Note: the PDK is modified. The flow below ran on ASAP7 with modified .lib files, in which the cells' delays, pin capacitances and power were randomly rescaled. The results are therefore not those of the original ASAP7. The other PDK files (.lef, .gds, wire RC) are unchanged.

===== src/rtl/mux_pkg.sv =====
// mux_pkg: shared definitions for the muxn_rr_stream slice.
//   mode_e  - arbitration mode encoding (MODE_FIXED = 0, MODE_RR = 1)
//   clog2   - ceiling log2, used to size select/index fields
package mux_pkg;

    typedef enum logic {
        MODE_FIXED = 1'b0,
        MODE_RR    = 1'b1
    } mode_e;

    function automatic int unsigned clog2(input int unsigned value);
        int unsigned r;
        int unsigned v;
        r = 0;
        v = 1;
        while (v < value) begin
            v = v << 1;
            r++;
        end
        return r;
    endfunction

endpackage


===== src/rtl/rr_pick.sv =====
// rr_pick: combinational rotating-priority search.
//   req     - per-channel request
//   ptr     - last granted channel; search starts at ptr+1
//   gnt_idx - first requesting channel found (0 when none)
//   gnt_any - at least one request present
module rr_pick
    import mux_pkg::*;
#(
    parameter int unsigned N_CH = 4,
    localparam int unsigned SW  = clog2(N_CH)
) (
    input  logic [N_CH-1:0] req,
    input  logic [SW-1:0]   ptr,
    output logic [SW-1:0]   gnt_idx,
    output logic            gnt_any
);

    always_comb begin
        int unsigned idx;
        gnt_idx = '0;
        gnt_any = 1'b0;
        idx     = 0;
        for (int unsigned k = 1; k <= N_CH; k++) begin
            idx = (int'(ptr) + k) % N_CH;
            if (!gnt_any && req[idx]) begin
                gnt_any = 1'b1;
                gnt_idx = SW'(idx);
            end
        end
    end

endmodule


===== src/rtl/muxn_rr_stream.sv =====
// muxn_rr_stream: N-channel stream mux with one registered output beat.
//   clk, rst_n          - clock, asynchronous active-low reset
//   in_data/in_valid    - channel i data at [i*WIDTH +: WIDTH], per-channel valid
//   in_ready            - combinational per-channel ready (at most one high)
//   mode, sel           - 0: always serve channel sel; 1: round-robin
//   out_data/out_ch     - registered data and its source channel
//   out_valid/out_ready - output handshake
module muxn_rr_stream
    import mux_pkg::*;
#(
    parameter int unsigned N_CH  = 4,
    parameter int unsigned WIDTH = 8,
    localparam int unsigned SW   = clog2(N_CH)
) (
    input  logic                  clk,
    input  logic                  rst_n,
    input  logic [N_CH*WIDTH-1:0] in_data,
    input  logic [N_CH-1:0]       in_valid,
    output logic [N_CH-1:0]       in_ready,
    input  logic                  mode,
    input  logic [SW-1:0]         sel,
    output logic [WIDTH-1:0]      out_data,
    output logic [SW-1:0]         out_ch,
    output logic                  out_valid,
    input  logic                  out_ready
);

    mode_e            cur_mode;
    logic             load;
    logic             xfer;
    logic [SW-1:0]    ptr;
    logic [SW-1:0]    gnt_idx;
    logic             gnt_any;
    logic [SW-1:0]    pick_idx;
    logic [WIDTH-1:0] pick_data;
    logic [N_CH-1:0]  ready_vec;

    assign cur_mode = mode_e'(mode);
    assign load     = !out_valid || out_ready;

    rr_pick #(.N_CH(N_CH)) u_rr_pick (
        .req     (in_valid),
        .ptr     (ptr),
        .gnt_idx (gnt_idx),
        .gnt_any (gnt_any)
    );

    // Fixed mode raises ready on sel from load alone, so the served
    // channel's ready never depends on its own valid.
    always_comb begin
        ready_vec = '0;
        pick_idx  = (cur_mode == MODE_RR) ? gnt_idx : sel;
        if (rst_n && load) begin
            if (cur_mode == MODE_FIXED) begin
                ready_vec[sel] = 1'b1;
            end else if (gnt_any) begin
                ready_vec[gnt_idx] = 1'b1;
            end
        end
        pick_data = in_data[pick_idx*WIDTH +: WIDTH];
    end

    assign in_ready = ready_vec;
    assign xfer     = |(in_valid & ready_vec);

    always_ff @(posedge clk or negedge rst_n) begin
        if (!rst_n) begin
            out_valid <= 1'b0;
            out_data  <= '0;
            out_ch    <= '0;
            ptr       <= SW'(N_CH - 1);
        end else begin
            if (load) begin
                out_valid <= xfer;
                if (xfer) begin
                    out_data <= pick_data;
                    out_ch   <= pick_idx;
                end
            end
            if (xfer && cur_mode == MODE_RR) begin
                ptr <= gnt_idx;
            end
        end
    end

endmodule

===== config.mk =====
export PLATFORM = asap7
export DESIGN_NAME = muxn_rr_stream
export DESIGN_NICKNAME = d
export VERILOG_FILES = /design/src/rtl/mux_pkg.sv /design/src/rtl/rr_pick.sv /design/src/rtl/muxn_rr_stream.sv
export SDC_FILE = /design/constraint.sdc
export NUM_CORES = 1
export LEC_CHECK = 0
export BC_NLDM_LIB_FILES = /design/modified/asap7sc7p5t_AO_RVT_FF_nldm_211120.lib /design/modified/asap7sc7p5t_INVBUF_RVT_FF_nldm_220122.lib /design/modified/asap7sc7p5t_OA_RVT_FF_nldm_211120.lib /design/modified/asap7sc7p5t_SIMPLE_RVT_FF_nldm_211120.lib /design/modified/asap7sc7p5t_SEQ_RVT_FF_nldm_220123.lib
export BUFFER_PORTS_ARGS = -buffer_cell BUFx2_ASAP7_75t_R
export CAP_MARGIN = 25
export CORE_ASPECT_RATIO = 0.9
export CORE_MARGIN = 0.75
export CORE_UTILIZATION = 44
export CORNER = BC
export CTS_CLUSTER_DIAMETER = 8
export DETAILED_ROUTE_END_ITERATION = 16
export GPL_ROUTABILITY_DRIVEN = 1
export GPL_TIMING_DRIVEN = 0
export PLACE_DENSITY_LB_ADDON = 0.08
export SLEW_MARGIN = 40
export SYNTH_ARGS = -nofsm -noshare
export SYNTH_HDL_FRONTEND = slang
export SYNTH_HIERARCHICAL = 1
export SYNTH_MINIMUM_KEEP_SIZE = 0
export SYNTH_SLANG_ARGS = --single-unit

===== constraint.sdc =====
# times in ps, capacitances in fF
create_clock -name clk -period 264 [get_ports clk]
set_clock_uncertainty 5 [all_clocks]
set_input_delay 52.8 -clock clk [delete_from_list [all_inputs] [get_ports clk]]
set_output_delay 52.8 -clock clk [all_outputs]
set_load 2 [all_outputs]

===== asap7_excerpts/config.mk =====
# From asap7/config.mk (excerpt)
# The design's config.mk overrides what is set with ?=.
export DONT_USE_CELLS          = *x1p*_ASAP7* *xp*_ASAP7*
export DONT_USE_CELLS          += SDF* ICG*
export IO_PLACER_H             ?= M4
export IO_PLACER_V             ?= M5
export PLACE_DENSITY ?= 0.60
export MIN_ROUTING_LAYER       ?= M2
export MIN_CLK_ROUTING_LAYER   ?= M4
export MAX_ROUTING_LAYER       ?= M7

===== asap7_excerpts/tech.lef =====
# From asap7/lef/asap7_tech_1x_201209.lef (excerpt)
LAYER M2
  TYPE ROUTING ;
  DIRECTION HORIZONTAL ;
  WIDTH 0.018 ;
  PITCH 0.045 0.036 ;
END M2
LAYER M3
  TYPE ROUTING ;
  DIRECTION VERTICAL ;
  PITCH 0.036 ;
  WIDTH 0.018 ;
END M3
LAYER M4
  TYPE ROUTING ;
  DIRECTION HORIZONTAL ;
  PITCH 0.048 ;
  WIDTH 0.024 ;
END M4
LAYER M5
  TYPE ROUTING ;
  DIRECTION VERTICAL ;
  PITCH 0.048 ;
  WIDTH 0.024 ;
END M5
LAYER M6
  TYPE ROUTING ;
  DIRECTION HORIZONTAL ;
  PITCH 0.064 ;
  WIDTH 0.032 ;
END M6
LAYER M7
  TYPE ROUTING ;
  DIRECTION VERTICAL ;
  PITCH 0.064 ;
  WIDTH 0.032 ;
  TYPE ROUTING ;
  DIRECTION VERTICAL ;
END M7
# From asap7/lef/asap7sc7p5t_28_R_1x_220121a.lef (excerpt)
SITE asap7sc7p5t
  CLASS CORE ;
  SIZE 0.054 BY 0.270 ;
END asap7sc7p5t

===== asap7_excerpts/setRC.tcl =====
# From asap7/setRC.tcl (excerpt)
# Resistance in kohm and capacitance in fF, per um of wire. Final timing uses extracted values instead.
set_layer_rc -layer M2 -resistance 4.62311E-02 -capacitance 1.84542E-01
set_layer_rc -layer M3 -resistance 3.63251E-02 -capacitance 1.53955E-01
set_layer_rc -layer M4 -resistance 2.03083E-02 -capacitance 1.89434E-01
set_layer_rc -layer M5 -resistance 1.93005E-02 -capacitance 1.71593E-01
set_layer_rc -layer M6 -resistance 1.18619E-02 -capacitance 1.76146E-01
set_layer_rc -layer M7 -resistance 1.25311E-02 -capacitance 1.47030E-01
set_wire_rc -signal -resistance 3.23151E-02 -capacitance 1.73323E-01
set_wire_rc -clock -resistance 5.13971E-02 -capacitance 1.44549E-01

===== asap7_excerpts/modified/cells.lib =====
/* modified .lib: these are not the original PDK's values */
/* An excerpt, not the whole library; the values are the modified ones that the flow read. It holds,
   for a selection of cell families, the type with the most total area after synthesis of the first
   run. It also covers part of the worst setup path after layout of the first run. Some of that
   path's arcs have their delay table, with only the index points near the path's slews and loads.
   Of an arc's conditions, only those that set its delay on the path are kept. The other tables are
   samples, cut to their first index points. Units and nominal conditions, the same in each file,
   are given once. Everything else is left out. */
/* /design/modified/asap7sc7p5t_AO_RVT_FF_nldm_211120.lib (modified) */
library (asap7sc7p5t_AO_RVT_FF_nldm_211120) {
  delay_model : table_lookup;
  capacitive_load_unit (1,ff);
  leakage_power_unit : "1pW";
  time_unit : "1ps";
  voltage_unit : "1V";
  nom_voltage : 0.77;
  lu_table_template (delay_template_7x7_x1) {
    variable_1 : input_net_transition;
    variable_2 : total_output_net_capacitance;
  }
  power_lut_template (power_template_7x7_x1) {
    variable_1 : input_transition_time;
    variable_2 : total_output_net_capacitance;
  }
  cell (AO21x1_ASAP7_75t_R) {
    area : 0.08748;
    leakage_power () {
      value : 82.8353;
    }
    pin (Y) {
      direction : output;
      function : "(A1 * A2) + (B)";
      max_capacitance : 46.08;
      timing () {
        related_pin : "B";
        timing_sense : positive_unate;
        timing_type : combinational;
        when : "(!A1 * A2)";
        cell_fall (delay_template_7x7_x1) {
          index_1 ("5, 10");
          index_2 ("0.72, 1.44");
          values ( \
            "15.7352, 18.0273", \
            "16.9057, 19.1997" \
          );
        }
      }
      internal_power () {
        related_pin : "B";
        when : "(!A1 * !A2)";
        rise_power (power_template_7x7_x1) {
          index_1 ("5, 10, 20");
          index_2 ("0.72, 1.44, 2.88");
          values ( \
            "0.145739, 0.152595, 0.158541", \
            "0.138741, 0.144383, 0.150537", \
            "0.134644, 0.139758, 0.146257" \
          );
        }
      }
    }
    pin (A1) {
      direction : input;
      capacitance : 0.644808;
      rise_capacitance : 0.644808;
      fall_capacitance : 0.636061;
    }
    pin (A2) {
      direction : input;
      capacitance : 0.65954;
      rise_capacitance : 0.65954;
      fall_capacitance : 0.659361;
    }
    pin (B) {
      direction : input;
      capacitance : 0.659842;
      rise_capacitance : 0.651891;
      fall_capacitance : 0.659842;
    }
  }
  cell (AO21x2_ASAP7_75t_R) {
    area : 0.10206;
    pin (Y) {
      direction : output;
      function : "(A1 * A2) + (B)";
      max_capacitance : 92.16;
      timing () {
        related_pin : "B";
        timing_sense : positive_unate;
        timing_type : combinational;
        when : "(!A1 * A2)";
        cell_fall (delay_template_7x7_x1) {
          index_1 ("5, 10, 20");
          index_2 ("1.44, 2.88, 5.76");
          values ( \
            "19.0874, 21.6951, 26.0308", \
            "20.2708, 22.8875, 27.2196", \
            "22.6326, 25.2313, 29.5538" \
          );
        }
      }
    }
    pin (A1) {
      direction : input;
      capacitance : 0.64442;
      rise_capacitance : 0.64442;
      fall_capacitance : 0.637423;
    }
    pin (A2) {
      direction : input;
      capacitance : 0.66098;
      rise_capacitance : 0.660901;
      fall_capacitance : 0.66098;
    }
    pin (B) {
      direction : input;
      capacitance : 0.661243;
      rise_capacitance : 0.653761;
      fall_capacitance : 0.661243;
    }
  }
  cell (AO32x1_ASAP7_75t_R) {
    area : 0.11664;
    pin (Y) {
      direction : output;
      function : "(A1 * A2 * A3) + (B1 * B2)";
      max_capacitance : 46.08;
      timing () {
        related_pin : "B1";
        timing_sense : positive_unate;
        timing_type : combinational;
        when : "(A1 * A2 * !A3 * B2)";
        cell_fall (delay_template_7x7_x1) {
          index_1 ("5, 10");
          index_2 ("0.72, 1.44, 2.88, 5.76");
          values ( \
            "21.4527, 24.0106, 28.3304, 35.9149", \
            "22.8226, 25.408, 29.7082, 37.3074" \
          );
        }
      }
    }
    pin (A1) {
      direction : input;
      capacitance : 0.57817;
      rise_capacitance : 0.573074;
      fall_capacitance : 0.57817;
    }
    pin (A2) {
      direction : input;
      capacitance : 0.488526;
      rise_capacitance : 0.488526;
      fall_capacitance : 0.485044;
    }
    pin (A3) {
      direction : input;
      capacitance : 0.538146;
      rise_capacitance : 0.538146;
      fall_capacitance : 0.534385;
    }
    pin (B1) {
      direction : input;
      capacitance : 0.505345;
      rise_capacitance : 0.504565;
      fall_capacitance : 0.505345;
    }
    pin (B2) {
      direction : input;
      capacitance : 0.460813;
      rise_capacitance : 0.460813;
      fall_capacitance : 0.455473;
    }
  }
}
/* /design/modified/asap7sc7p5t_INVBUF_RVT_FF_nldm_220122.lib (modified) */
library (asap7sc7p5t_INVBUF_RVT_FF_nldm_211120) {
  lu_table_template (delay_template_7x7_x1) {
    variable_1 : input_net_transition;
    variable_2 : total_output_net_capacitance;
  }
  cell (BUFx6f_ASAP7_75t_R) {
    area : 0.1458;
    leakage_power () {
      value : 365.302;
    }
    pin (Y) {
      direction : output;
      function : "A";
      max_capacitance : 184.32;
      timing () {
        related_pin : "A";
        timing_sense : positive_unate;
        timing_type : combinational;
        cell_fall (delay_template_7x7_x1) {
          index_1 ("5, 10, 20");
          index_2 ("2.88, 5.76, 11.52");
          values ( \
            "17.4931, 19.9395, 24.0506", \
            "20.0477, 22.4762, 26.6175", \
            "24.6609, 27.1271, 31.1925" \
          );
        }
      }
    }
    pin (A) {
      direction : input;
      capacitance : 1.02653;
      rise_capacitance : 1.02653;
      fall_capacitance : 1.02381;
    }
  }
  cell (INVx1_ASAP7_75t_R) {
    area : 0.04374;
    leakage_power () {
      value : 51.5336;
    }
    pin (Y) {
      direction : output;
      function : "!A";
      max_capacitance : 46.08;
    }
    pin (A) {
      direction : input;
      capacitance : 0.512787;
      rise_capacitance : 0.512759;
      fall_capacitance : 0.512787;
    }
  }
  cell (INVx2_ASAP7_75t_R) {
    area : 0.05832;
    pin (Y) {
      direction : output;
      function : "!A";
      max_capacitance : 92.16;
      timing () {
        related_pin : "A";
        timing_sense : negative_unate;
        timing_type : combinational;
        cell_fall (delay_template_7x7_x1) {
          index_1 ("10, 20");
          index_2 ("2.88, 5.76");
          values ( \
            "9.47132, 13.7226", \
            "12.1101, 17.4057" \
          );
        }
      }
    }
    pin (A) {
      direction : input;
      capacitance : 0.990337;
      rise_capacitance : 0.989618;
      fall_capacitance : 0.990337;
    }
  }
}
/* /design/modified/asap7sc7p5t_OA_RVT_FF_nldm_211120.lib (modified) */
library (asap7sc7p5t_OA_RVT_FF_nldm_211120) {
  lu_table_template (delay_template_7x7_x1) {
    variable_1 : input_net_transition;
    variable_2 : total_output_net_capacitance;
  }
  cell (OA211x2_ASAP7_75t_R) {
    area : 0.11664;
    leakage_power () {
      value : 147.226;
    }
    pin (Y) {
      direction : output;
      function : "(A1 * B * C) + (A2 * B * C)";
      max_capacitance : 92.16;
      timing () {
        related_pin : "A1";
        timing_sense : positive_unate;
        timing_type : combinational;
        cell_rise (delay_template_7x7_x1) {
          index_1 ("5, 10, 20");
          index_2 ("1.44, 2.88");
          values ( \
            "17.6167, 20.2416", \
            "18.9086, 21.4464", \
            "21.396, 23.9954" \
          );
        }
      }
    }
    pin (A1) {
      direction : input;
      capacitance : 0.562813;
      rise_capacitance : 0.558105;
      fall_capacitance : 0.562813;
    }
    pin (A2) {
      direction : input;
      capacitance : 0.593236;
      rise_capacitance : 0.59287;
      fall_capacitance : 0.593236;
    }
    pin (B) {
      direction : input;
      capacitance : 0.454498;
      rise_capacitance : 0.454498;
      fall_capacitance : 0.447503;
    }
    pin (C) {
      direction : input;
      capacitance : 0.465151;
      rise_capacitance : 0.465151;
      fall_capacitance : 0.456708;
    }
  }
}
/* /design/modified/asap7sc7p5t_SIMPLE_RVT_FF_nldm_211120.lib (modified) */
library (asap7sc7p5t_SIMPLE_RVT_FF_nldm_250407) {
  lu_table_template (delay_template_7x7) {
    variable_1 : input_net_transition;
    variable_2 : total_output_net_capacitance;
  }
  power_lut_template (power_template_7x7) {
    variable_1 : input_transition_time;
    variable_2 : total_output_net_capacitance;
  }
  cell (AND2x2_ASAP7_75t_R) {
    area : 0.08748;
    cell_leakage_power : 148.051;
    leakage_power () {
      value : 148.051;
    }
    pin (Y) {
      direction : output;
      function : "(A * B)";
      max_capacitance : 92.16;
      timing () {
        related_pin : "B";
        timing_sense : positive_unate;
        timing_type : combinational;
        cell_fall (delay_template_7x7) {
          index_1 ("10, 20, 40");
          index_2 ("1.44, 2.88, 5.76");
          values ( \
            "13.8586, 15.8553, 19.2585", \
            "16.7049, 18.688, 22.1062", \
            "20.9858, 23.0943, 26.5988" \
          );
        }
      }
      internal_power () {
        related_pin : "B";
        rise_power (power_template_7x7) {
          index_1 ("5, 10, 20");
          index_2 ("1.44, 2.88, 5.76");
          values ( \
            "0.583249, 0.602726, 0.621472", \
            "0.574429, 0.591454, 0.612097", \
            "0.563331, 0.573861, 0.595973" \
          );
        }
      }
    }
    pin (A) {
      direction : input;
      capacitance : 0.531595;
      rise_capacitance : 0.531595;
      fall_capacitance : 0.520982;
    }
    pin (B) {
      direction : input;
      capacitance : 0.54239;
      rise_capacitance : 0.541571;
      fall_capacitance : 0.54239;
    }
  }
  cell (NAND2x1_ASAP7_75t_R) {
    area : 0.08748;
    cell_leakage_power : 68.6414;
    leakage_power () {
      value : 68.6414;
    }
    pin (Y) {
      direction : output;
      function : "(!A) + (!B)";
      max_capacitance : 46.08;
      timing () {
        related_pin : "A";
        timing_sense : negative_unate;
        timing_type : combinational;
        cell_rise (delay_template_7x7) {
          index_1 ("5, 10");
          index_2 ("0.72, 1.44");
          values ( \
            "11.9426, 15.0261", \
            "14.4667, 17.5686" \
          );
        }
      }
    }
    pin (A) {
      direction : input;
      capacitance : 1.15451;
      rise_capacitance : 1.15451;
      fall_capacitance : 1.11848;
    }
    pin (B) {
      direction : input;
      capacitance : 1.15619;
      rise_capacitance : 1.15447;
      fall_capacitance : 1.15619;
    }
  }
  cell (NOR3x1_ASAP7_75t_R) {
    area : 0.16038;
    cell_leakage_power : 35.8802;
    leakage_power () {
      value : 35.8802;
    }
    pin (Y) {
      direction : output;
      function : "(!A * !B * !C)";
      max_capacitance : 46.08;
      timing () {
        related_pin : "A";
        timing_sense : negative_unate;
        timing_type : combinational;
        cell_rise (delay_template_7x7) {
          index_1 ("5, 10");
          index_2 ("0.72, 1.44, 2.88");
          values ( \
            "7.9899, 10.4482, 15.1741", \
            "9.61264, 12.1039, 16.8431" \
          );
        }
      }
    }
    pin (A) {
      direction : input;
      capacitance : 1.09077;
      rise_capacitance : 1.09077;
      fall_capacitance : 1.0872;
    }
    pin (B) {
      direction : input;
      capacitance : 1.06133;
      rise_capacitance : 1.02389;
      fall_capacitance : 1.06133;
    }
    pin (C) {
      direction : input;
      capacitance : 1.03147;
      rise_capacitance : 0.989953;
      fall_capacitance : 1.03147;
    }
  }
  cell (OR3x1_ASAP7_75t_R) {
    area : 0.08748;
    cell_leakage_power : 118.675;
    leakage_power () {
      value : 118.675;
    }
    pin (Y) {
      direction : output;
      function : "(A) + (B) + (C)";
      max_capacitance : 46.08;
      timing () {
        related_pin : "A";
        timing_sense : positive_unate;
        timing_type : combinational;
        cell_rise (delay_template_7x7) {
          index_1 ("5, 10, 20");
          index_2 ("0.72, 1.44, 2.88");
          values ( \
            "9.98553, 12.0661, 15.9658", \
            "11.3922, 13.4754, 17.3826", \
            "13.3136, 15.4268, 19.3875" \
          );
        }
      }
    }
    pin (A) {
      direction : input;
      capacitance : 0.522956;
      rise_capacitance : 0.522956;
      fall_capacitance : 0.521974;
    }
    pin (B) {
      direction : input;
      capacitance : 0.49055;
      rise_capacitance : 0.481168;
      fall_capacitance : 0.49055;
    }
    pin (C) {
      direction : input;
      capacitance : 0.517014;
      rise_capacitance : 0.50653;
      fall_capacitance : 0.517014;
    }
  }
  cell (TIEHIx1_ASAP7_75t_R) {
    area : 0.04374;
    cell_leakage_power : 0.968628;
    leakage_power () {
      value : 0.968628;
    }
    pin (H) {
      direction : output;
      function : "1";
    }
  }
}
/* /design/modified/asap7sc7p5t_SEQ_RVT_FF_nldm_220123.lib (modified) */
library (asap7sc7p5t_SEQ_RVT_FF_nldm_220123) {
  lu_table_template (delay_template_7x7) {
    variable_1 : input_net_transition;
    variable_2 : total_output_net_capacitance;
  }
  power_lut_template (passive_power_template_7x1) {
    variable_1 : input_transition_time;
  }
  cell (DFFASRHQNx1_ASAP7_75t_R) {
    area : 0.37908;
    leakage_power () {
      value : 139.19;
    }
    pin (QN) {
      direction : output;
      function : "IQN";
      max_capacitance : 46.08;
      timing () {
        related_pin : "CLK";
        timing_sense : non_unate;
        timing_type : rising_edge;
        cell_rise (delay_template_7x7) {
          index_1 ("20, 40, 80");
          index_2 ("0.72, 1.44");
          values ( \
            "44.8718, 48.733", \
            "49.167, 53.0131", \
            "54.7616, 58.6267" \
          );
        }
      }
    }
    pin (CLK) {
      direction : input;
      capacitance : 0.483026;
      rise_capacitance : 0.483026;
      fall_capacitance : 0.48284;
      internal_power () {
        when : "(!D * !RESETN * !SETN * !QN)";
        rise_power (passive_power_template_7x1) {
          index_1 ("5, 10, 20");
          values ( \
            "0.62886, 0.619761, 0.610947" \
          );
        }
      }
    }
    pin (D) {
      direction : input;
      capacitance : 0.598492;
      rise_capacitance : 0.598492;
      fall_capacitance : 0.595691;
    }
    pin (RESETN) {
      direction : input;
      capacitance : 0.770793;
      rise_capacitance : 0.770793;
      fall_capacitance : 0.768291;
    }
    pin (SETN) {
      direction : input;
      capacitance : 1.11788;
      rise_capacitance : 1.11563;
      fall_capacitance : 1.11788;
    }
    ff (IQN,IQNN) {
      clear : "!SETN";
      clocked_on : "CLK";
      next_state : "!D";
      preset : "!RESETN";
    }
  }
}

(results with the modified .lib)
; Word level (Yosys, flattened, before mapping)
; Cells that the tools add are included.
[totals]
register_bits = 13
input_bits = 42
out_inout_bits = 15
word_cells = 56
[op_classes]
addsub = 4
n_lt_le_gt_ge = 8
n_shift = 1
muxes = 24
n_bitwise = 1
n_reduce_logical = 14
[ops]
columns = cell, count
row1 = $shiftx 32x6->8, 1
row2 = $lt 2x3->1 const B, 6
row3 = $mux 4, 3
row4 = $mux 1, 10
row5 = $mux 2, 5
row6 = $bmux 1 s2, 4
row7 = $logic_and 1x1->1, 7
row8 = $add 2x1->2 const B, 2
row9 = $add 2x2->2 const B, 2
row10 = $and 4x4->4, 1
row11 = $demux 1 s2, 2
row12 = $ge 2x1->1 const B, 2
row13 = $logic_not 1->1, 4
row14 = $reduce_or 4->1, 1
row15 = $reduce_and 2->1, 1
row16 = $logic_or 1x1->1, 1

; Logic depth before layout (Yosys ltp)
; Gate-level depths: netlist of the first run.
[logic_depth]
ltp_word = 23
depth_mapped = 12
depth_no_buf = 11

; Hierarchy
; Netlist of the first run, hierarchy kept.
[by_module_without_submodules]
columns = mod, instances, cells_each, area_per_inst_um2, seq_area_each_um2
row1 = muxn_rr_stream, 1, 131, 15.571, 4.928
row2 = rr_pick, 1, 16, 1.327, 0.000

; Worst setup path after synthesis of the first run
; Ideal clock, no wire load.
[synth_timing]
path_type = register to register
startpoint = register ptr[1]
endpoint = register out_data[1]
setup_time_ps = 5.9
t_arrival_ps = 291.3
required_ps = 253.1
path_slack_ps = -38.1
path_stages_with_launch = 13
n_path_buf = 1
period_less_slack_ps = 302.1
path_cell_list = DFFASRHQNx1 -> INVx1 -> AND2x2 -> AO21x1 -> AO32x1 -> AO21x2 -> AND2x2 -> AO32x1 -> AO32x1 -> OR3x1 -> BUFx6f -> OA211x2 -> AO21x2
[synth_via]
elab_chain_len = 23
elab_cells_between_ends = 39
classes_between = add/sub: 4 / order compare: 2 / shift: 1 / mux: 22 / bitwise: 1 / reduce/logical: 9
[synth_rtl]
columns = element, line
row1 = from (decl), muxn_rr_stream.sv:31  ; logic [SW-1:0] ptr;
row2 = from (signal assigned), muxn_rr_stream.sv:71  ; ptr <= SW'(N_CH - 1);
row3 = from (signal assigned), muxn_rr_stream.sv:81  ; ptr <= gnt_idx;
row4 = $add 2x1->2, rr_pick.sv:24  ; idx = (int'(ptr) + k) % N_CH;
row5 = $bmux 1 s2, rr_pick.sv:25  ; if (!gnt_any && req[idx]) begin
row6 = $mux 1 (not written as such), rr_pick.sv:25
row7 = $mux 1, rr_pick.sv:25
row8 = $logic_not 1->1, rr_pick.sv:25
row9 = $logic_and 1x1->1, rr_pick.sv:25
row10 = $mux 1, rr_pick.sv:25
row11 = $logic_not 1->1, rr_pick.sv:25
row12 = (+5 left out), n/a
row13 = net gnt_idx[0], muxn_rr_stream.sv:32  ; logic [SW-1:0] gnt_idx;
row14 = (+2 left out), n/a
row15 = $mux 1 (not written as such), muxn_rr_stream.sv:57  ; ready_vec[gnt_idx] = 1'b1;
row16 = $demux 1 s2, muxn_rr_stream.sv:57
row17 = $mux 4, muxn_rr_stream.sv:56  ; end else if (gnt_any) begin
row18 = $mux 4, muxn_rr_stream.sv:54  ; if (cur_mode == MODE_FIXED) begin
row19 = $mux 4, muxn_rr_stream.sv:53  ; if (rst_n && load) begin
row20 = $and 4x4->4, muxn_rr_stream.sv:64  ; assign xfer = |(in_valid & ready_vec);
row21 = $reduce_or 4->1, muxn_rr_stream.sv:64
row22 = $reduce_and 2->1 (no source line), n/a
row23 = to (signal assigned), muxn_rr_stream.sv:76  ; out_data <= pick_data;
row24 = to (decl), muxn_rr_stream.sv:22  ; output logic [WIDTH-1:0] out_data,
; The timed path passes the listed nets; every way through them passes the cells marked *. The select of a mux whose other input is x is not followed.
; A chain may end at the register's enable or synchronous reset.

; Worst setup path in the final report of the first run
[layout_timing]
startpoint = register ptr[1]
endpoint = output port in_ready[3]
[layout_via]
elab_chain_len = 20
elab_cells_between_ends = 34
classes_between = add/sub: 4 / order compare: 2 / mux: 21 / reduce/logical: 7
[layout_rtl]
columns = element, line
row1 = $add 2x1->2, rr_pick.sv:24
row2 = $bmux 1 s2, rr_pick.sv:25
row3 = $mux 1 (not written as such), rr_pick.sv:25
row4 = $mux 1, rr_pick.sv:25
row5 = $logic_not 1->1, rr_pick.sv:25
row6 = $logic_and 1x1->1, rr_pick.sv:25
row7 = $mux 1, rr_pick.sv:25
row8 = $logic_not 1->1, rr_pick.sv:25
row9 = (+5 left out), n/a
row10 = net gnt_idx[0], muxn_rr_stream.sv:32
row11 = $lt 2x3->1 (not written as such) or $ge 2x1->1 (tied branches), muxn_rr_stream.sv:57
row12 = $logic_and 1x1->1 (not written as such), muxn_rr_stream.sv:57
row13 = $mux 1 (not written as such), muxn_rr_stream.sv:57
row14 = $demux 1 s2 (*), muxn_rr_stream.sv:57
row15 = $mux 4 (*), muxn_rr_stream.sv:56
row16 = $mux 4 (*), muxn_rr_stream.sv:54
row17 = $mux 4 (*), muxn_rr_stream.sv:53
row18 = to (decl), muxn_rr_stream.sv:19  ; output logic [N_CH-1:0] in_ready,
; Marked as above.

; Use of the excerpt's cells after synthesis of the first run
[synth_cell_usage]
columns = cell, count, total_area_um2
row1 = DFFASRHQNx1, 13, 4.928
row2 = AND2x2, 31, 2.712
row3 = AO21x1, 16, 1.400
row4 = OR3x1, 14, 1.225
row5 = OA211x2, 9, 1.050
row6 = INVx1, 20, 0.875
row7 = AO21x2, 8, 0.816
row8 = AO32x1, 4, 0.467
row9 = BUFx6f, 2, 0.292
row10 = NAND2x1, 3, 0.262
row11 = NOR3x1, 1, 0.160
row12 = INVx2, 2, 0.117
row13 = TIEHIx1, 1, 0.044
row14 = types not in the excerpt (8), 23, 2.552
row15 = all cells, 147, 16.898

; Cell delays on the worst setup path of the routed design of the first run
; With extracted wires. A load is pins plus wire; the timer also models wire resistance, so a delay can differ from the table's value at that load.
[layout_launch]
path_type = register to output
launch_clock_arrival_ps = 45.1
[layout_path_arcs]
columns = cell, pins, edges, input_wire_delay_ps, in_slew_ps, load_fF, arc_delay_ps, t_out_ps
row1 = DFFASRHQNx1, CLK to QN, rise to rise, 0.0, 24.4, 1.12, 47.9, 93.1
row2 = INVx2, A to Y, rise to fall, 0.1, 17.4, 4.72, 14.3, 107.4
row3 = AND2x2, B to Y, fall to fall, 0.7, 20.4, 0.69, 15.8, 123.9
row4 = AO21x1, B to Y, fall to fall, 0.0, 5.0, 0.58, 15.3, 139.2
row5 = AO32x1, B1 to Y, fall to fall, 0.0, 7.1, 0.82, 22.4, 161.6
row6 = AO21x2, B to Y, fall to fall, 0.1, 9.5, 2.85, 22.5, 184.2
row7 = AND2x2, B to Y, fall to fall, 0.5, 12.6, 0.74, 13.6, 198.4
row8 = AO32x1, B1 to Y, fall to fall, 0.1, 5.0, 1.45, 24.0, 222.4
row9 = AND2x2, B to Y, fall to fall, 0.2, 13.0, 1.07, 14.2, 236.8
row10 = BUFx6f, A to Y, fall to fall, 0.1, 5.7, 2.11, 17.2, 254.0
[layout_path_end]
t_arrival_ps = 254.2
required_ps = 206.2
path_slack_ps = -48.0

(results with the modified .lib)
==> summary.log, run 1 <==
[finish] area grow syn2layout 43.06%
[power_and_ir_drop] leakage 19.20 nW
[drt] Detailed Routing Iterations Pass 1 2
[logic_synthesis] sequential element share of the synthesized area 29.16%
[setup_path] cell with the largest stage delay on the worst path DFFASRHQNx1
[setup_path] Startpoint Class flop
[cts] clock latency on the worst-skew pair 45 ps
[drt] number of nets with antenna violations after detailed routing 0
[place] worst-case setup slack after placement -68.49 ps
[power_and_ir_drop] power density over the cells 28980 nW/um^2
[finish] # diodes 0
[drt] wire length on M2 148 um
[setup_path] Reg2Reg Setup Slack -46 ps
[floorplan] Core Region 36.74 um^2
[run_status] status finished, violations left
[drt] routed wl M4 32 um
[cts] clock tree root buffer cell BUFx2
[floorplan] vertical extent of the die 7.379 um
[timing] Highest Clock Rate 3205 MHz
[setup_path] FF-to-FF Start ptr[1]$_DFFE_PN1P_
[setup_path] launch point of the worst path ptr[1]$_DFFE_PN1P_
[power_and_ir_drop] internal cell power 0.5216 mW
[global_routing] global routing M2 resource utilization 18.45%
[setup_path] worst stage delay on the critical path 48 ps
[setup_path] crit path kind reg2out
[setup_path] Most Frequent Cell on Critical Path AND2x2
[power_and_ir_drop] highest ir drop seen on vdd 0.006964 V
[global_routing] Congestion Overflow GR 0
[power_and_ir_drop] net switching fraction of the power 25.56%
[setup_path] signal arrival time at the worst endpoint 254 ps
[finish] # fillers 217
[drt] total number of vias 1572
[logic_synthesis] synthesized netlist cell count 147
[cts] hold-fix buffer count after cts 0
[timing] setup repair after global routing missed its margin yes
[power_and_ir_drop] Reg power frac 35.2%
[logic_synthesis] synthesized area 16.90 um^2
[setup_path] critical path, cell by cell INVx2, AND2x2, AO21x1, AO32x1, AO21x2, AND2x2, AO32x1, AND2x2, BUFx6f
[cts] CTS tree done
[power_and_ir_drop] total net switching power 0.1791 mW
[timing] final critical path time including I/O delays and setup 312.0 ps
[drt] Iteration-0 DRC Markers 14
[global_routing] global route hottest layer M2
[global_routing] global-route wire length before repair 624 um
[cts] Max clock buf depth 2
[logic_synthesis] average footprint of a synthesized cell 0.1150 um^2
[power_and_ir_drop] total power of the final layout 0.7006 mW
[global_routing] M4 GRT Util 1.916%
[finish] area of combinational cells with multiple inputs 10.50 um^2
[logic_synthesis] YS warnings 33
[place] total half-perimeter wirelength after legalization and detailed placement 314.9 um
[timing] Pins Over Slew Limit 0
[setup_path] Required @ worst endpoint 206 ps
[run_status] violations in the final reports negative setup slack
[timing] final critical-path share of the clock period 118.2%
[floorplan] boundary pin count 57
[timing] total of endpoints with negative setup slack in the final report 16
[power_and_ir_drop] combinational power share 57.5%
[floorplan] total die area 59.27 um^2
[floorplan] die boundary width 8.032 um
[finish] most used cells in the layout excluding fill and tap cells 55 x BUFx2, 30 x AND2x2, 20 x INVx1
[finish] share of final-layout standard cells stronger than drive strength 1 57.71%
[cts] H-tree Lvls 1
[timing] fin worst setup slack -47.98 ps
[place] # port buffers 55
[setup_path] top cell family by delay on the critical path compound AO/OA/AOI/OAI gates
[timing] final number of hold-violating endpoints 0
[timing] transition at the pin with the smallest max-transition slack 71.79 ps
[setup_path] category of the worst setup path capture point output pin
[global_routing] total routing resource utilization after global routing 8.146%
[power_and_ir_drop] power share of the clock group 7.3%
[global_routing] vias in the first global route 1563
[timing] setup tns final -637.9 ps
[place] standard cell area after detailed placement 22.76 um^2
[floorplan] FP Rows 21
[logic_synthesis] number of distinct standard cells referenced by the synthesized netlist 21
[timing] worst max-slew margin expressed relative to the limit 77.56%
[finish] post-route cell area 24.17 um^2
[cts] clock edge transition at the registers on the reported setup and hold paths 24 ps
[drt] drt via density 5.844
[cts] Inserted Clock Buffers 3
[drt] DRC 0
[floorplan] starting utilization of the core area 45.99%
[drt] wire length per cell 1.450 um
[cts] CTS sink cnt 13
[place] final weighted congestion in routability-driven placement 0.4863
[drt] aggregate routed wire length 390 um
[finish] most frequent standard cell in the layout excluding fill and tap cells BUFx2
[finish] net count reported at finish 270
[drt] routed length on M3 183 um
[finish] sequential cell area 4.928 um^2
[finish] end-of-flow core utilization 65.79%
[setup_path] CP Buf/Inv Count 2
[global_routing] largest net degree at the start of global routing 16
[min_path] worst hold-check path type in2async
[logic_synthesis] total of flip-flops plus latches after synthesis 13
[run] MaxCap Viol Count 0
[global_routing] M3 Resource Use GR 15.87%
[setup_path] Critical Path Fanout Max 6
power groups by stage:
| stage | Combinational [mW] | Clock, mW | Sequential [mW] |
|---|---|---|---|
| final | 0.403 | 0.0512 | 0.246 |
| after global routing | 0.419 | 0.0551 | 0.248 |
| after detailed placement | 0.353 | 0 | 0.252 |
| after CTS | 0.390 | 0.0516 | 0.247 |
| after floorplan | 0.253 | 0 | 0.250 |
| after global placement | 0.350 | 0 | 0.251 |
state kept, by name, indices dropped and copies added (netlist names):
signal / cells
out_ch: 2
out_valid: 1
ptr: 2
out_data: 8
synth_stat cells, drive strengths merged:
master / n / area (um^2)
NOR3: 1 / 0.1604
OR4: 3 / 0.3062
BUF: 5 / 0.5103
TIEHI: 1 / 0.04374
AO32: 4 / 0.4666
OAI21: 2 / 0.2333
AND2: 32 / 2.858
INV: 22 / 0.9914
OA211: 9 / 1.050
AO31: 1 / 0.2333
NAND2: 3 / 0.2624
AOI21: 7 / 0.8165
DFFASRHQN: 13 / 4.928
OA21: 5 / 0.5103
NOR2: 1 / 0.08748
AO21: 24 / 2.216
OR3: 14 / 1.225
final timing paths:
| path | endpoint | cells past startpoint |
|---|---|---|
| hold / removal | out_valid$_DFFE_PN0P_ | 1 |
| min in group clk | out_valid$_DFFE_PN0P_ | 2 |
| max in group asynchronous | ptr[1]$_DFFE_PN1P_ | 1 |
| setup reg to reg | out_data[2]$_DFFE_PN0P_ | 12 |
| hold reg to reg | out_valid$_DFFE_PN0P_ | 1 |
| setup / recovery | in_ready[3] | 9 |
kinds of logic after synthesis:
group / share of synthesized area (%)
compound gates: 32.70
other cells: 0.2588
flops: 29.16
buf+inv: 8.887
simple gates: 28.99
worst reg2reg max path: cells and delay by family (launching register included):
| kind | cells | stage delay [ps] |
|---|---|---|
| flip-flops | 1 | 48 |
| AO/OA/AOI/OAI | 7 | 161 |
| AND/OR/NAND/NOR | 3 | 55 |
| buffers and inverters | 2 | 39 |
timing repair:
action / CTS / global route
gates resized for setup: 10 / 4
gates cloned: 1 / 0
pin swaps: 10 / 4
hold endpoints to repair: 0 / 0
setup buffers: 6 / 3
setup endpoints to repair: 16 / 17
routing by layer:
| metal | vias up | part of all wire, % |
|---|---|---|
| M4 | 32 | 8.2 |
| M7 | - | 0 |
| M3 | 86 | 47 |
| M6 | 0 | 0 |
| M2 | 804 | 38 |
| M5 | 0 | 6.7 |
| M1 | 650 | - |
layout make-up:
class,instances,share of cell area [%]
inverter,22,4.162
sequential,13,20.39
buffer,5,2.714
multi-input combinational,106,43.43
timing repair buffer,64,20.81
clock buffer,3,0.9047
tap,42,5.066
clock inverter,1,0.1809
tie,13,2.352
stage by stage:
step                instances  hold WS [ps]
floorplan                 159         19.69
global placement          256         42.45
detailed placement        256         43.11
CTS                       267         11.52
global route              269         10.02
finish                    269         10.88
Note: power is estimated with default switching activity, not from simulation.
==> inputs of run 2 (changes only) <==
--- a/config.mk
+++ b/config.mk
@@ -6,11 +6,11 @@
 export NUM_CORES = 1
 export LEC_CHECK = 0
 export BC_NLDM_LIB_FILES = /design/modified/asap7sc7p5t_AO_RVT_FF_nldm_211120.lib /design/modified/asap7sc7p5t_INVBUF_RVT_FF_nldm_220122.lib /design/modified/asap7sc7p5t_OA_RVT_FF_nldm_211120.lib /design/modified/asap7sc7p5t_SIMPLE_RVT_FF_nldm_211120.lib /design/modified/asap7sc7p5t_SEQ_RVT_FF_nldm_220123.lib
-export BUFFER_PORTS_ARGS = -buffer_cell BUFx2_ASAP7_75t_R
+export BUFFER_PORTS_ARGS = -buffer_cell BUFx3_ASAP7_75t_R
 export CAP_MARGIN = 25
 export CORE_ASPECT_RATIO = 0.9
 export CORE_MARGIN = 0.75
-export CORE_UTILIZATION = 44
+export CORE_UTILIZATION = 50
 export CORNER = BC
 export CTS_CLUSTER_DIAMETER = 8
 export DETAILED_ROUTE_END_ITERATION = 16
@@ -20,6 +20,4 @@
 export SLEW_MARGIN = 40
 export SYNTH_ARGS = -nofsm -noshare
 export SYNTH_HDL_FRONTEND = slang
-export SYNTH_HIERARCHICAL = 1
-export SYNTH_MINIMUM_KEEP_SIZE = 0
 export SYNTH_SLANG_ARGS = --single-unit
==> constraint.sdc (replaced) <==
# times in ps, capacitances in fF
create_clock -name clk -period 365 [get_ports clk]
set_clock_uncertainty 5 [all_clocks]
set_input_delay 73 -clock clk [delete_from_list [all_inputs] [get_ports clk]]
set_output_delay 73 -clock clk [all_outputs]
set_load 2 [all_outputs]
(results with the modified .lib)
==> run 2 against run 1 <==
The flow now finishes without violations. Synthesized cell count rose by 4.8%. Critical path depth fell by 2. Clock power fell by 28%. Routed wire length rose by 3.1%. Via count rose by 3.9%. Critical path type unchanged. Largest cell class unchanged.
==> summary.log, run 2 <==
[run_status] status complete, no violations [was finished, violations left]
[logic_synthesis] YS warnings 1 [was 33]
[logic_synthesis] average footprint of a synthesized cell 0.1264 um^2 [was 0.1150 um^2]
[drt] Iteration-0 DRC Markers 28 [was 14]
[cts] post-CTS setup buffer count 0 [was 6]
[timing] final number of hold-violating endpoints 0 [unchanged]
[floorplan] starting utilization of the core area 52.54% [was 45.99%]
[cts] CTS tree done [unchanged]
[finish] sequential cell area 4.928 um^2 [unchanged]
[setup_path] Reg2Reg Setup Slack 91 ps [was -46 ps]
[finish] most frequent standard cell in the layout excluding fill and tap cells BUFx3 [was BUFx2]
[timing] setup tns final 0 ps [was -637.9 ps]
[finish] post-route cell area 26.20 um^2 [was 24.17 um^2]
[floorplan] Core Region 37.05 um^2 [was 36.74 um^2]
[timing] final-layout worst hold slack 24.70 ps [was 10.88 ps]
[logic_synthesis] top post-synthesis cells by area DFFASRHQNx1 25%, AOI21x1 11%, AND2x2 10% [was DFFASRHQNx1 29%, AND2x2 16%, AO21x1 8.3%]
[logic_synthesis] count leader, synth AND2x2 [unchanged]
[floorplan] total die area 59.91 um^2 [was 59.27 um^2]
[drt] drt via density 6.143 [was 5.844]
[cts] hold-fix buffer count after cts 0 [unchanged]
[finish] most used cells in the layout excluding fill and tap cells 55 x BUFx3, 23 x AND2x2, 19 x INVx1, 19 x AOI21x1 [was 55 x BUFx2, 30 x AND2x2, 20 x INVx1]
[setup_path] FF-to-FF Start ptr[0]$_DFFE_PN1P_ [was ptr[1]$_DFFE_PN1P_]
[setup_path] Worst Reg2Reg Path Length in Cells 9 [was 12]
[logic_synthesis] sequential element share of the synthesized area 25.32% [was 29.16%]
[cts] Inserted Clock Buffers 3 [unchanged]
[finish] # fillers 229 [was 217]
[run] MaxCap Viol Count 0 [unchanged]
[floorplan] FP Rows 21 [unchanged]
[floorplan] vertical extent of the die 7.418 um [was 7.379 um]
[logic_synthesis] total of flip-flops plus latches after synthesis 13 [unchanged]
[timing] Highest Clock Rate 3178 MHz
[timing] transition at the pin with the smallest max-transition slack 48.21 ps [was 71.79 ps]
[drt] wire length per cell 1.511 um [was 1.450 um]
[finish] # diodes 0 [unchanged]
[drt] DRC 0 [unchanged]
[global_routing] largest net degree at the start of global routing 15 [was 16]
[cts] CTS sink cnt 13 [unchanged]
[floorplan] die boundary width 8.076 um [was 8.032 um]
[setup_path] crit path kind reg2out [unchanged]
[finish] number of flip-flops in the largest register 8 [unchanged]
[cts] H-tree Lvls 1 [unchanged]
[cts] clock tree root buffer cell BUFx2 [unchanged]
[global_routing] total routing resource utilization after global routing 8.670% [was 8.146%]
[global_routing] global-route wire length before repair 702 um [was 624 um]
[logic_synthesis] number of distinct standard cells referenced by the synthesized netlist 32 [was 21]
[place] standard cell area after detailed placement 25.94 um^2 [was 22.76 um^2]
[setup_path] critical register-to-register path endpoint out_data[0]$_DFFE_PN0P_ [was out_data[2]$_DFFE_PN0P_]
[timing] worst max-slew margin expressed relative to the limit 84.93% [was 77.56%]
[setup_path] category of the worst setup path capture point output pin [unchanged]
[setup_path] Critical Path Fanout Max 6 [unchanged]
[setup_path] Required @ worst endpoint 287 ps [was 206 ps]
[drt] number of nets with antenna violations after detailed routing 0 [unchanged]
[place] worst-case setup slack after placement 56.82 ps [was -68.49 ps]
[place] final weighted congestion in routability-driven placement 0.5037 [was 0.4863]
[finish] area of combinational cells with multiple inputs 11.85 um^2 [was 10.50 um^2]
[logic_synthesis] cell taking the most area after synthesis DFFASRHQNx1 [unchanged]
[timing] Pins Over Slew Limit 0 [unchanged]
[finish] area grow syn2layout 34.61% [was 43.06%]
[logic_synthesis] Most used DFF post-synth DFFASRHQNx1 [unchanged]
[power_and_ir_drop] highest ir drop seen on vdd 0.005420 V [was 0.006964 V]
[cts] Max clock buf depth 2 [unchanged]
[power_and_ir_drop] leakage 18.89 nW [was 19.20 nW]
[min_path] worst hold-check path type in2async [unchanged]
[timing] final critical-path share of the clock period 86.20%
[finish] Biggest register out_data [unchanged]
[power_and_ir_drop] power density over the cells 22070 nW/um^2 [was 28980 nW/um^2]
[drt] Detailed Routing Iterations Pass 1 3 [was 2]
[finish] net count reported at finish 267 [was 270]
[timing] final critical path time including I/O delays and setup 314.6 ps
[timing] total of endpoints with negative setup slack in the final report 0 [was 16]
[logic_synthesis] area fraction of the dominant cell type after synthesis 25.32% [was 29.16%]
[logic_synthesis] most frequent cells after synthesis 23 x AND2x2, 19 x AOI21x1, 18 x INVx1 [was 31 x AND2x2, 20 x INVx1, 16 x AO21x1]
[global_routing] Congestion Overflow GR 0 [unchanged]
[place] # port buffers 54 [was 55]
[logic_synthesis] synthesized netlist cell count 154 [was 147]
[cts] clock latency on the worst-skew pair 45 ps [about the same]
[floorplan] boundary pin count 57 [unchanged]
[place] total half-perimeter wirelength after legalization and detailed placement 348.1 um [was 314.9 um]
[drt] aggregate routed wire length 402 um [was 390 um]
[drt] total number of vias 1634 [was 1572]
[finish] share of final-layout standard cells stronger than drive strength 1 50.89% [was 57.71%]
[setup_path] signal arrival time at the worst endpoint 237 ps [was 254 ps]
[finish] Regs by FF count out_data: 8 flops, out_ch: 2 flops, ptr: 2 flops [unchanged]
[timing] setup repair after global routing missed its margin no [was yes]
[cts] Resize count post-CTS 0 [was 10]
[timing] fin worst setup slack 50.36 ps [was -47.98 ps]
[logic_synthesis] synthesized area 19.46 um^2 [was 16.90 um^2]
[setup_path] launch point of the worst path ptr[1]$_DFFE_PN1P_ [unchanged]
[cts] clock edge transition at the registers on the reported setup and hold paths 24 ps [about the same]
[setup_path] Startpoint Class flop [unchanged]
[setup_path] capturing element of the worst setup path in_ready[3] [unchanged]
[global_routing] vias in the first global route 1627 [was 1563]
[logic_synthesis] share of synthesized registers carrying an async set or reset 100.0% [unchanged]
==> run 2: metrics by stage <==
step	utilization [%]	total power [mW]	std cells
6_report	70.72	0.5782	266
5_1_grt	70.72	0.5973	266
4_1_cts	70.72	0.5801	266
3_5_place_dp	70.01	0.5453	262
3_3_place_gp	70.01	0.5412	262
2_1_floorplan	-	0.4415	166
==> run 2: worst min path at each step <==
| stage | from | end |
|---|---|---|
| floorplan | rst_n | ptr[0]$_DFFE_PN1P_ |
| global placement | out_valid$_DFFE_PN0P_ | out_valid$_DFFE_PN0P_ |
| detailed placement | out_valid$_DFFE_PN0P_ | out_valid$_DFFE_PN0P_ |
| CTS | rst_n | out_valid$_DFFE_PN0P_ |
| global route | rst_n | out_valid$_DFFE_PN0P_ |
| finish | rst_n | out_valid$_DFFE_PN0P_ |
==> run 2: report_power, final <==
group,internal (mW),switching (mW)
Clock,0.0212,0.0159
Combinational,0.224,0.130
Sequential,0.172,0.0147
==> run 2: critical path, stage by stage, from the launching register on <==
cell and delay, ps:
DFFASRHQNx1 48, BUFx6f 24, INVx2 9, AO221x1 28, AO21x2 25, AO32x1 25
AND2x2 13, BUFx3 19
==> run 2: metal layers <==
| layer | global-route usage (%) | vias up | wire [um] | part of all wire [%] |
|---|---|---|---|---|
| M7 | 0 | - | 0 | 0 |
| M6 | 0 | 0 | 0 | 0 |
| M5 | 3.945 | 0 | 25 | 6.2 |
| M4 | 2.917 | 27 | 37 | 9.2 |
| M3 | 15.54 | 113 | 180 | 45 |
| M2 | 20.33 | 832 | 159 | 40 |
| M1 | - | 662 | - | - |
==> run 2: layout make-up <==
class | instances | share of cell area (%)
well taps | 42 | 4.674
flip-flops and latches | 13 | 18.81
repair buffers | 54 | 18.03
multi-input cells | 109 | 45.24
clock buffers | 3 | 0.8347
plain buffers | 12 | 6.845
clock inverters | 1 | 0.1669
tie cells | 13 | 2.170
inverters | 19 | 3.228
==> run 2: logic make-up after synthesis <==
group	synth area share, %
DFF	25.32
AOI/OAI and AO/OA	34.91
and+or+nand+nor	25.99
buffers and inverters	13.56
other	0.2247
